**config.mk**
```make
export PLATFORM = asap7
export DESIGN_NAME = id_ex_pipe_reg
export DESIGN_NICKNAME = d
export VERILOG_FILES = /design/src/rtl/id_ex_pipe_reg.sv
export SDC_FILE = /design/constraint.sdc
export NUM_CORES = 1
export LEC_CHECK = 0
export ABC_CLOCK_PERIOD_IN_PS = 573
export BUFFER_PORTS_ARGS = -buffer_cell BUFx4_ASAP7_75t_R
export CAP_MARGIN = 20
export CORE_MARGIN = 1
export CORE_UTILIZATION = 35
export CORNER = BC
export CTS_CLUSTER_DIAMETER = 8
export CTS_CLUSTER_SIZE = 16
export DETAILED_ROUTE_END_ITERATION = 8
export MAX_ROUTING_LAYER = M5
export PLACE_DENSITY_LB_ADDON = 0.1
export SYNTH_ARGS = -nofsm -noshare
export SYNTH_HDL_FRONTEND = slang
export SYNTH_SLANG_ARGS = --single-unit
```
**constraint.sdc**
```tcl
# times in ps, capacitances in fF
create_clock -name clk -period 573 [get_ports clk]
set_input_delay 114.6 -clock clk [delete_from_list [all_inputs] [get_ports clk]]
set_output_delay 114.6 -clock clk [all_outputs]
set_load 1 [all_outputs]
```
**src/rtl/id_ex_pipe_reg.sv**
```systemverilog
// Decode-to-execute pipeline register with bubble insertion, downstream hold and a saturating bubble counter.
// Optional branch-delay-slot flag tracking is enabled by defining ID_EX_BD_EN.
module id_ex_pipe_reg #(
  parameter int WIDTH  = 32,
  parameter int TNEW_W = 2,
  parameter int CNT_W  = 16
) (
  input  logic              clk,
  input  logic              reset,
  input  logic              stall,
  input  logic              flush,
  input  logic              hold,
  input  logic [WIDTH-1:0]  pc_d,
  input  logic [WIDTH-1:0]  instr_d,
  input  logic [WIDTH-1:0]  rs_data_d,
  input  logic [WIDTH-1:0]  rt_data_d,
  input  logic [WIDTH-1:0]  ext_d,
  input  logic [4:0]        a3_d,
  input  logic [TNEW_W-1:0] tnew_d,
  output logic [WIDTH-1:0]  pc_e,
  output logic [WIDTH-1:0]  instr_e,
  output logic [WIDTH-1:0]  rs_data_e,
  output logic [WIDTH-1:0]  rt_data_e,
  output logic [WIDTH-1:0]  ext_e,
  output logic [4:0]        a3_e,
  output logic [TNEW_W-1:0] tnew_e,
  output logic              valid_e,
  output logic [CNT_W-1:0]  bubble_cnt
`ifdef ID_EX_BD_EN
  ,
  input  logic              bd_d,
  output logic              bd_e
`endif
);

  logic insertBubble;
  logic cntFull;

  // flush wins over hold; a stall only bubbles when the stage is not frozen
  always_comb begin
    insertBubble = flush | (~hold & stall);
    cntFull      = &bubble_cnt;
  end

  always_ff @(posedge clk or posedge reset) begin
    if (reset) begin
      pc_e      <= '0;
      instr_e   <= '0;
      rs_data_e <= '0;
      rt_data_e <= '0;
      ext_e     <= '0;
      a3_e      <= '0;
      tnew_e    <= '0;
      valid_e   <= 1'b0;
    end else if (insertBubble) begin
      // the bubble keeps the decode PC so exception reporting stays precise
      pc_e      <= pc_d;
      instr_e   <= '0;
      rs_data_e <= '0;
      rt_data_e <= '0;
      ext_e     <= '0;
      a3_e      <= '0;
      tnew_e    <= '0;
      valid_e   <= 1'b0;
    end else if (!hold) begin
      pc_e      <= pc_d;
      instr_e   <= instr_d;
      rs_data_e <= rs_data_d;
      rt_data_e <= rt_data_d;
      ext_e     <= ext_d;
      a3_e      <= a3_d;
      // a write to $0 must never look like a pending forwarding source
      tnew_e    <= (a3_d == 5'd0) ? '0 : tnew_d;
      valid_e   <= 1'b1;
    end
  end

  always_ff @(posedge clk or posedge reset) begin
    if (reset) begin
      bubble_cnt <= '0;
    end else if (insertBubble && !cntFull) begin
      bubble_cnt <= bubble_cnt + CNT_W'(1);
    end
  end

`ifdef ID_EX_BD_EN
  // a stall bubble inherits the delay-slot flag, a flush bubble clears it
  always_ff @(posedge clk or posedge reset) begin
    if (reset) begin
      bd_e <= 1'b0;
    end else if (flush) begin
      bd_e <= 1'b0;
    end else if (!hold) begin
      bd_e <= bd_d;
    end
  end
`endif

endmodule

```
==> results of run 1 <==
## layout make-up
cell class                      instances  area share
Tap cell                              134      0.0231
Clock inverter                          2    0.000949
Timing Repair Buffer                  365       0.224
Sequential cell                       184       0.413
Inverter                              189      0.0491
Tie cell                              184      0.0476
Clock buffer                           30      0.0349
Multi-Input combinational cell        380       0.207
## layer usage
| layer | vias to the layer above | share of wire | track usage |
|---|---|---|---|
| M6 | 0 | 0 | - |
| M3 | 628 | 0.42 | 0.165 |
| M5 | 0 | 0.070 | 0.0416 |
| M1 | 3408 | - | - |
| M7 | - | 0 | - |
| M4 | 215 | 0.13 | 0.0466 |
| M2 | 5019 | 0.37 | 0.215 |
## path summary, 6_finish.rpt
path	endpoint	depth (start not counted)	slack (ps)	start
min in group asynchronous	ext_e[23]	2	66	reset
max	rt_data_e[12]	6	203	flush
max in group asynchronous	rt_data_e[12]	4	356	reset
min reg2reg	bubble_cnt[15]	1	42	bubble_cnt[15]
min	bubble_cnt[15]	1	42	bubble_cnt[15]
max reg2reg	bubble_cnt[14]	5	356	bubble_cnt[7]
## where the power goes
group | total (uW) | internal (uW) | switching (uW) | leakage (uW)
sequential | 420 | 397 | 22.1 | 0.0202
clock | 461 | 285 | 176 | 0.00565
combinational | 296 | 169 | 127 | 0.0596
## metrics by stage
stage               power [uW]   util  instances
floorplan                  587      -        992
global placement           722  0.492       1435
detailed placement         722  0.492       1435
CTS                       1190  0.511       1467
global route              1210  0.512       1468
finish                    1180  0.512       1468
## sequential cells by signal, indices dropped and copies added, names as in the netlist
| signal | flops |
|---|---|
| valid_e | 1 |
| tnew_e | 2 |
| a3_e | 5 |
| pc_e | 32 |
| rt_data_e | 32 |
| bubble_cnt | 16 |
| ext_e | 32 |
| rs_data_e | 32 |
| instr_e | 32 |
## synthesized netlist by cell type
cell type	instances
OR4x2	5
OR3x2	1
OA21x2	3
TIEHIx1	1
DFFASRHQNx1	184
OR2x2	1
NAND2x1	2
NAND3x2	1
OAI21x1	2
XNOR2x1	4
XNOR2x2	7
AND4x1	1
OR4x1	1
AO32x1	2
BUFx2	55
AND3x1	167
AND2x2	3
NOR2x1	3
OR5x1	6
INVx1	189
OR3x4	3
AO21x1	167
AOI21x1	1
## cell usage in the layout (no fill, tap or decap), drive strengths merged
cell       instances
NOR2               3
OR5                6
AND4               1
AO32               2
INV              191
AOI21              1
BUF              395
AND3             167
OA21               3
OR3                4
NAND3              1
OR2                1
NAND2              2
AND2               3
DFFASRHQN        184
AO21             167
XNOR2             11
OAI21              2
TIEHI            184
OR4                6
## cell families after synthesis
family / synth area share
buf+inv: 0.105
simple gates: 0.151
flops: 0.596
compound gates: 0.132
xor+xnor: 0.0156
other cells: 0.000374
==> results_dict.tcl, run 1 <==
set metrics [dict create \
    yosys.area.top_type_share 0.596 \
    critPathArrivalTime_ps 414 \
    synthesis.area_sq_um 117 \
    fin_nets 1493 \
    initial_core_util 0.355 \
    synth-seq-cells 184 \
    grt_max_degree 101 \
    max_stage_delay_ps 78 \
    worstSetupStartpointType "input pin" \
    hold_buffers 0 \
    drc 0 \
    worst_path_max_delay_cell "NAND2x2" \
    end_kind "flip-flop" \
    synth_area_leaders "DFFASRHQNx1, AND3x1, AO21x1" \
    clockBufferDepth 2 \
    portBuffers 355 \
    cts_made_buffers 17 \
    clkLatencyLatePin_ps 64 \
    preCtsSetupSlack_ps 174 \
    holdWs_ps 42.0 \
    finalClockSkew_ps 4.10 \
    drt-initial-drc-count 192 \
    placed_area_sq_um 163 \
    rsz0062_at_grt "false" \
    cts_sinks 184 \
    finalCritPeriodShare 0.646 \
    cp_cell_sequence "BUFx4 > INVx1 > NAND2x2 > BUFx24 > AND3x1 > AO21x1" \
    synth_top_area_cell "DFFASRHQNx1" \
    dieWidth_um 20.3 \
    cellPowerDensity_nw_per_um2 6960 \
    finalWorstPathRequiredPeriod_ps 370 \
    die_y_um 20.3 \
    worst-path-buf-inv 3 \
    critical_path_required_ps 617 \
    worstHoldPathType "reg -> reg" \
    cts_tree "done" \
    netlist_instances 809 \
    run_status "completed" \
    cts_resized 0 \
    seq_area_frac_synth 0.596 \
    wl_m2_mm 1.19 \
    core_sq_um 330 \
    gr-total-overflow 0 \
    areaGrowthSynthToFinish_pct 44.3 \
    hpwlAfterDp_mm 2.31 \
    worst-path-max-fanout 100 \
    clk_pin_slew_worst_paths_ps 13 \
    criticalPathCategory "in -> reg" \
    wl_m4_um 428 \
    dieArea_sq_um 412 \
    syn_avg_cell_area_sq_um 0.145 \
    ys_types 23 \
    grt_pass1_wl_mm 4.85 \
    layout_setup_ws_ps 203 \
    path_delay_family "simple AND/OR/NAND/NOR gates" \
    max_freq_ghz 2.70 \
    track_usage 0.123 \
    root_buffer "BUFx4" \
    maxCapViolCount 0 \
    drt_wl_total_mm 3.21 \
    grt_pass1_vias 8646 \
    final_antenna_net_count 0 \
    num_rows 67 \
    multiInputGateArea_sq_um 35.1 \
    viasPerCell 6.31 \
    gp_congestion 0.609 \
    wl_per_cell_um 2.18 \
    htreeDepth 4 \
    vdd_drop_max_v 0.00236 \
    relSlewSlack 0.259 \
    yosys_warnings 1 \
    via_count 9270 \
    fillers 1827 \
    slew_viol_final 0 \
    p_leak_uw 0.0854 \
    wl_m3_mm 1.36 \
    first_pass_iters 4 \
    drive_gt1_frac 0.317 \
    setup_violations 0 \
    stdcell_area_sq_um 169 \
    diodes 0 \
    ff_latch_area_sq_um 69.8 \
    tns_ps 0 \
    hold_viol_final 0 \
    worst_pin_slew_ps 237 \
    pin_count 356 \
    cts_setup_buffers 0 \
]
No activity file was read; power rests on OpenSTA's default activity.
==> run 2: changes to the inputs <==
Settings changed: ABC_AREA from default to 1, ABC_CLOCK_PERIOD_IN_PS 573 to 330.
Clock period 573 ps to 330 ps, I/O delays scaled along.
==> run 2 against run 1 <==
Effect of this change: area after synthesis decreased by 2.3%; design area decreased by 1.7%; clock skew increased by 0.74 ps; total power increased by 62%; sequential power increased by 66%; core utilization increased by 0.50 points; global-route usage about the same; largest power group unchanged; highest routed layer unchanged.
==> results_dict.tcl, run 2 <==
set metrics [dict create \
    run_status "completed" \
    cts_made_buffers 17 \
    slew_viol_final 0 \
    synth-seq-cells 184 \
    pin_count 356 \
    critPathArrivalTime_ps 166 \
    worstHoldPathType "in -> reg" \
    grt_pass1_vias 8294 \
    r2r-end "bubble_cnt[6]" \
    cts_resized 0 \
    switching_share 0.329 \
    grt_pass1_wl_mm 4.77 \
    track_usage 0.122 \
    fin_nets 1422 \
    initial_core_util 0.356 \
    core_sq_um 321 \
    cts_tree "done" \
    cts_setup_buffers 0 \
    cellPowerDensity_nw_per_um2 11500 \
    final_common_cell "BUFx4" \
    maxCapViolCount 0 \
    vdd_drop_max_v 0.00390 \
    synthesis.area_sq_um 114 \
    finalClockSkew_ps 4.84 \
    ys_types 22 \
    worst-path-buf-inv 2 \
    syn_avg_cell_area_sq_um 0.156 \
    viasPerCell 6.57 \
    yosys-top-cells-count "INVx1, DFFASRHQNx1, AO32x1" \
    portBuffers 355 \
    worst_r2r_path_depth 6 \
    tns_ps 0 \
    placed_area_sq_um 160 \
    synth_area_leaders "DFFASRHQNx1, AO32x1, INVx1" \
    max_freq_ghz 4.30 \
    dieArea_sq_um 403 \
    worst_path_max_delay_cell "DFFASRHQNx1" \
    wl_m3_mm 1.41 \
    die_y_um 20.1 \
    p_leak_uw 0.0795 \
    hold_viol_final 0 \
    clockBufferDepth 2 \
    end_kind "output port" \
    finalCritPeriodShare 0.704 \
    cts_sinks 184 \
    wl_m2_mm 1.14 \
    p_int_uw 1280 \
    worstSetupStartpointType "flip-flop" \
    finalWorstPathRequiredPeriod_ps 232 \
    wl_m4_um 363 \
    critical_path_required_ps 264 \
    hpwlAfterDp_mm 2.24 \
    max_stage_delay_ps 54 \
    netlist_instances 731 \
    r2r_start "bubble_cnt[1]" \
    power_frac_clock 0.372 \
    gr-total-overflow 0 \
    postSynth.asyncResetShare 1.00 \
    whs_endpoint "instr_e[30]" \
    worst_pin_slew_ps 167 \
    cp_num_cells 2 \
    setup_violations 0 \
    root_buffer "BUFx4" \
    relSlewSlack 0.478 \
    diodes 0 \
    cp_cell_sequence "INVx1 > BUFx4" \
    regToRegSetupSlack_ps 126 \
    synth_ff_type "DFFASRHQNx1" \
    hold_start "instr_d[30]" \
    stdcell_area_sq_um 166 \
    yosys.area.top_type_share 0.610 \
    wl_per_cell_um 2.26 \
    synth_top_area_cell "DFFASRHQNx1" \
    min_path_cells 2 \
    netSwitchingPower_uw 627 \
    path_delay_family "flip-flops" \
    p_comb_frac 0.262 \
    gp_congestion 0.599 \
    clk_pin_slew_worst_paths_ps 17 \
    num_rows 66 \
    criticalPathCategory "reg -> out" \
    grt_max_degree 166 \
    drt-initial-drc-count 239 \
    areaGrowthSynthToFinish_pct 45.2 \
    drc 0 \
    clkLatencyLatePin_ps 64 \
    synth.most_common_cell "INVx1" \
    rsz0062_at_grt "false" \
    seq_area_frac_synth 0.610 \
    drt_wl_total_mm 3.15 \
    hold_buffers 0 \
    seq_power_share 0.366 \
    dieWidth_um 20.1 \
    final_antenna_net_count 0 \
    first_pass_iters 4 \
    via_count 9171 \
    worst-path-max-fanout 4 \
    final_cell_mix "BUFx4, INVx1, DFFASRHQNx1, TIEHIx1, AO32x1" \
    drive_gt1_frac 0.338 \
    critPathLaunch "bubble_cnt[9]" \
    htreeDepth 4 \
    yosys_warnings 1 \
]
run 2: power groups by stage:
stage	logic (uW)	registers, uW	clock network [uW]
3_3_place_gp	498	711	0
5_1_grt	524	701	743
6_report	499	697	710
3_5_place_dp	499	711	0
2_1_floorplan	286	707	0
4_1_cts	500	698	722
run 2: kinds of logic (layout without fill, tap and decap cells):
family          count (synthesis)  after routing  share of synthesized area
simple gates                  103            103                     0.0890
buf+inv                       251            600                      0.110
flops                         184            184                      0.610
xor+xnor                        9              9                     0.0126
compound gates                183            183                      0.178
other cells                     1            184                   0.000382
run 2: through the flow:
stage	hold WS, ps	std cells	utilization	setup slack (ps)	power, uW
after floorplan	39.7	914	-	95.2	993
after global placement	42.4	1361	0.498	90.1	1210
after detailed placement	42.6	1361	0.498	88.0	1210
after CTS	14.5	1393	0.515	94.6	1920
after global routing	11.6	1395	0.517	88.6	1970
final	16.5	1395	0.517	97.6	1910
run 2: cell type report:
class                           instances  area, sq um
Fill cell                            1724          155
Sequential cell                       184         69.8
Timing Repair Buffer                  370         38.3
Multi-Input combinational cell        295         32.0
Inverter                              198         8.78
Tie cell                              184         8.05
Clock buffer                           22         4.16
Tap cell                              132         3.85
Clock inverter                         10         1.22
run 2: worst max path at each step:
stage,to,slack [ps]
3_5_place_dp,rt_data_e[16],88
3_3_place_gp,rt_data_e[26],90
4_1_cts,bubble_cnt[9],95
5_1_grt,bubble_cnt[9],89
2_1_floorplan,a3_e[0],95
6_report,bubble_cnt[9],98
run 2: metal layers:
layer | share of wire | track usage | vias up
M6 | 0 | - | 0
M5 | 0.077 | 0.0439 | 0
M7 | 0 | - | -
M3 | 0.45 | 0.167 | 656
M1 | - | - | 3301
M2 | 0.36 | 0.212 | 4965
M4 | 0.12 | 0.0440 | 249
==> run 3: changes to the inputs <==
Settings changed: ABC_AREA 1 to 0, ABC_CLOCK_PERIOD_IN_PS 330 to 218.
Clock period 330 ps to 218 ps, I/O delays scaled along.
==> run 3 against run 2 <==
Effect of this change: sequential share of layout area decreased by 1.9 points; non-clock buffer count increased by 61; critical path type is now reg -> reg; first-iteration DRC count increased by 4.6%; total power increased by 54%; setup slack got worse by 86 ps; sequential cell count unchanged; sequential power increased by 56%; largest power group is now sequential cells; via count increased by 3.8%.
==> results_dict.tcl, run 3 (synthesis results as in run 1) <==
set metrics [dict create \
    relSlewSlack 0.510 \
    layout_setup_ws_ps 12.1 \
    diodes 0 \
    worst-path-buf-inv 0 \
    gr-total-overflow 0 \
    first_pass_iters 4 \
    stdcell_area_sq_um 174 \
    drt_wl_total_mm 3.27 \
    final_common_cell "BUFx4" \
    htreeDepth 4 \
    root_buffer "BUFx4" \
    cellPowerDensity_nw_per_um2 16900 \
    critical_path_required_ps 266 \
    areaGrowthSynthToFinish_pct 48.5 \
    run_status "completed" \
    p_comb_frac 0.285 \
    final_cell_mix "BUFx4, INVx1, DFFASRHQNx1, TIEHIx1" \
    tns_ps 0 \
    path_delay_family "simple AND/OR/NAND/NOR gates" \
    rsz0062_at_grt "false" \
    criticalPathCategory "reg -> reg" \
    routed.top_layer "M5" \
    r2r-end "bubble_cnt[14]" \
    clkLatencyLatePin_ps 64 \
    grt_max_degree 92 \
    whs_endpoint "rt_data_e[17]" \
    r2r_start "bubble_cnt[0]" \
    drt-initial-drc-count 250 \
    final_antenna_net_count 0 \
    switching_share 0.304 \
    cts_tree "done" \
    cts_setup_buffers 0 \
    p_int_uw 2040 \
    netSwitchingPower_uw 893 \
    multiInputGateArea_sq_um 35.1 \
    max_stage_delay_ps 52 \
    dieArea_sq_um 412 \
    fin_nets 1559 \
    wl_m4_um 432 \
    fillers 1809 \
    num_rows 67 \
    vdd_drop_max_v 0.00597 \
    max_freq_ghz 4.86 \
    worstHoldPathType "in -> reg" \
    wl_m2_mm 1.23 \
    power_frac_clock 0.343 \
    clockBufferDepth 2 \
    core_sq_um 330 \
    via_count 9518 \
    worst_pin_slew_ps 157 \
    setup_violations 0 \
    clk_pin_slew_worst_paths_ps 17 \
    portBuffers 355 \
    regToRegSetupSlack_ps 12 \
    cts_sinks 184 \
    finalCritPeriodShare 0.944 \
    viasPerCell 6.21 \
    preCtsSetupSlack_ps 16.0 \
    hold_viol_final 0 \
    drc 0 \
    grt_pass1_vias 8813 \
    worstSetupStartpointType "flip-flop" \
    min_path_cells 3 \
    hpwlAfterDp_mm 2.40 \
    die_y_um 20.3 \
    gp_congestion 0.601 \
    worst_r2r_path_depth 5 \
    cts_made_buffers 17 \
    cp_cell_sequence "OR4x1 > OR4x2 > NAND3x2 > OR5x1 > XNOR2x1" \
    slew_viol_final 0 \
    ff_latch_area_sq_um 69.8 \
    maxCapViolCount 0 \
    finalWorstPathRequiredPeriod_ps 206 \
    critPathArrivalTime_ps 254 \
    finalClockSkew_ps 3.94 \
    worst-path-max-fanout 9 \
    pin_count 356 \
    wl_per_cell_um 2.13 \
    hold_start "rt_data_d[17]" \
    initial_core_util 0.355 \
    end_kind "flip-flop" \
    worst_path_max_delay_cell "DFFASRHQNx1" \
    wl_m3_mm 1.40 \
    p_leak_uw 0.0890 \
    drive_gt1_frac 0.349 \
    placed_area_sq_um 166 \
    dieWidth_um 20.3 \
    track_usage 0.124 \
    seq_power_share 0.372 \
    grt_pass1_wl_mm 4.90 \
]
run 3: cell count changes in the layout (fill, tap and decap cells not counted), moves of 7 or more:
cell / change
NOR2x1: -16
INVx1: -7
OAI21x1: -8
BUFx3: +9
BUFx2: +44
AO21x1: +134
AO32x1: -131
XNOR2x2: +7
XOR2x2: -9
NAND2x1: -28
BUFx6f: +8
AND3x1: +134
run 3: worst reg2reg max path, stage delays in order, from the launching register on:
cell and delay, ps:
DFFASRHQNx1 52, OR4x1 32, OR4x2 38, NAND3x2 25, OR5x1 27, XNOR2x1 16
run 3: final cells by class:
type | instances | area share
clock inverters | 9 | 0.00470
well taps | 134 | 0.0225
inverters | 189 | 0.0478
repair buffers | 431 | 0.253
tie cells | 184 | 0.0463
flip-flops and latches | 184 | 0.401
clock buffers | 22 | 0.0226
multi-input cells | 380 | 0.202
run 3: how the worst max path moves through the flow:
stage / endpoint / slack [ps] / from / cells past startpoint
finish: bubble_cnt[14] / 12 / bubble_cnt[0] / 5
global route: bubble_cnt[10] / 7 / bubble_cnt[0] / 5
CTS: bubble_cnt[10] / 13 / bubble_cnt[0] / 5
detailed placement: bubble_cnt[10] / 16 / bubble_cnt[1] / 5
global placement: bubble_cnt[10] / 18 / bubble_cnt[14] / 5
floorplan: a3_e[0] / 6 / reset / 1
run 3: power groups by stage:
stage	Sequential [uW]	Clock, uW	Combinational (uW)
2_1_floorplan	1120	0	418
3_3_place_gp	1110	0	818
3_5_place_dp	1110	0	818
4_1_cts	1090	1030	836
5_1_grt	1090	1070	874
6_report	1090	1010	835
run 3: metal layers:
metal	up-vias	global-route usage
M7	-	-
M6	0	-
M5	0	0.0374
M4	197	0.0473
M3	645	0.166
M2	5138	0.223
M1	3538	-
run 3: timing repair:
item	4_1_cts	5_1_grt
hold buffers	35	8
resized for setup	0	0
endpoints found under the hold margin	49	8
run 3: per-stage QoR:
stage / util / power (uW) / std cells / hold slack [ps]
CTS: 0.525 / 2960 / 1525 / 1.66
global placement: 0.503 / 1930 / 1459 / 43.2
global route: 0.527 / 3040 / 1533 / 0.179
detailed placement: 0.503 / 1930 / 1459 / 44.0
floorplan: - / 1540 / 992 / 39.3
finish: 0.527 / 2930 / 1533 / 4.50
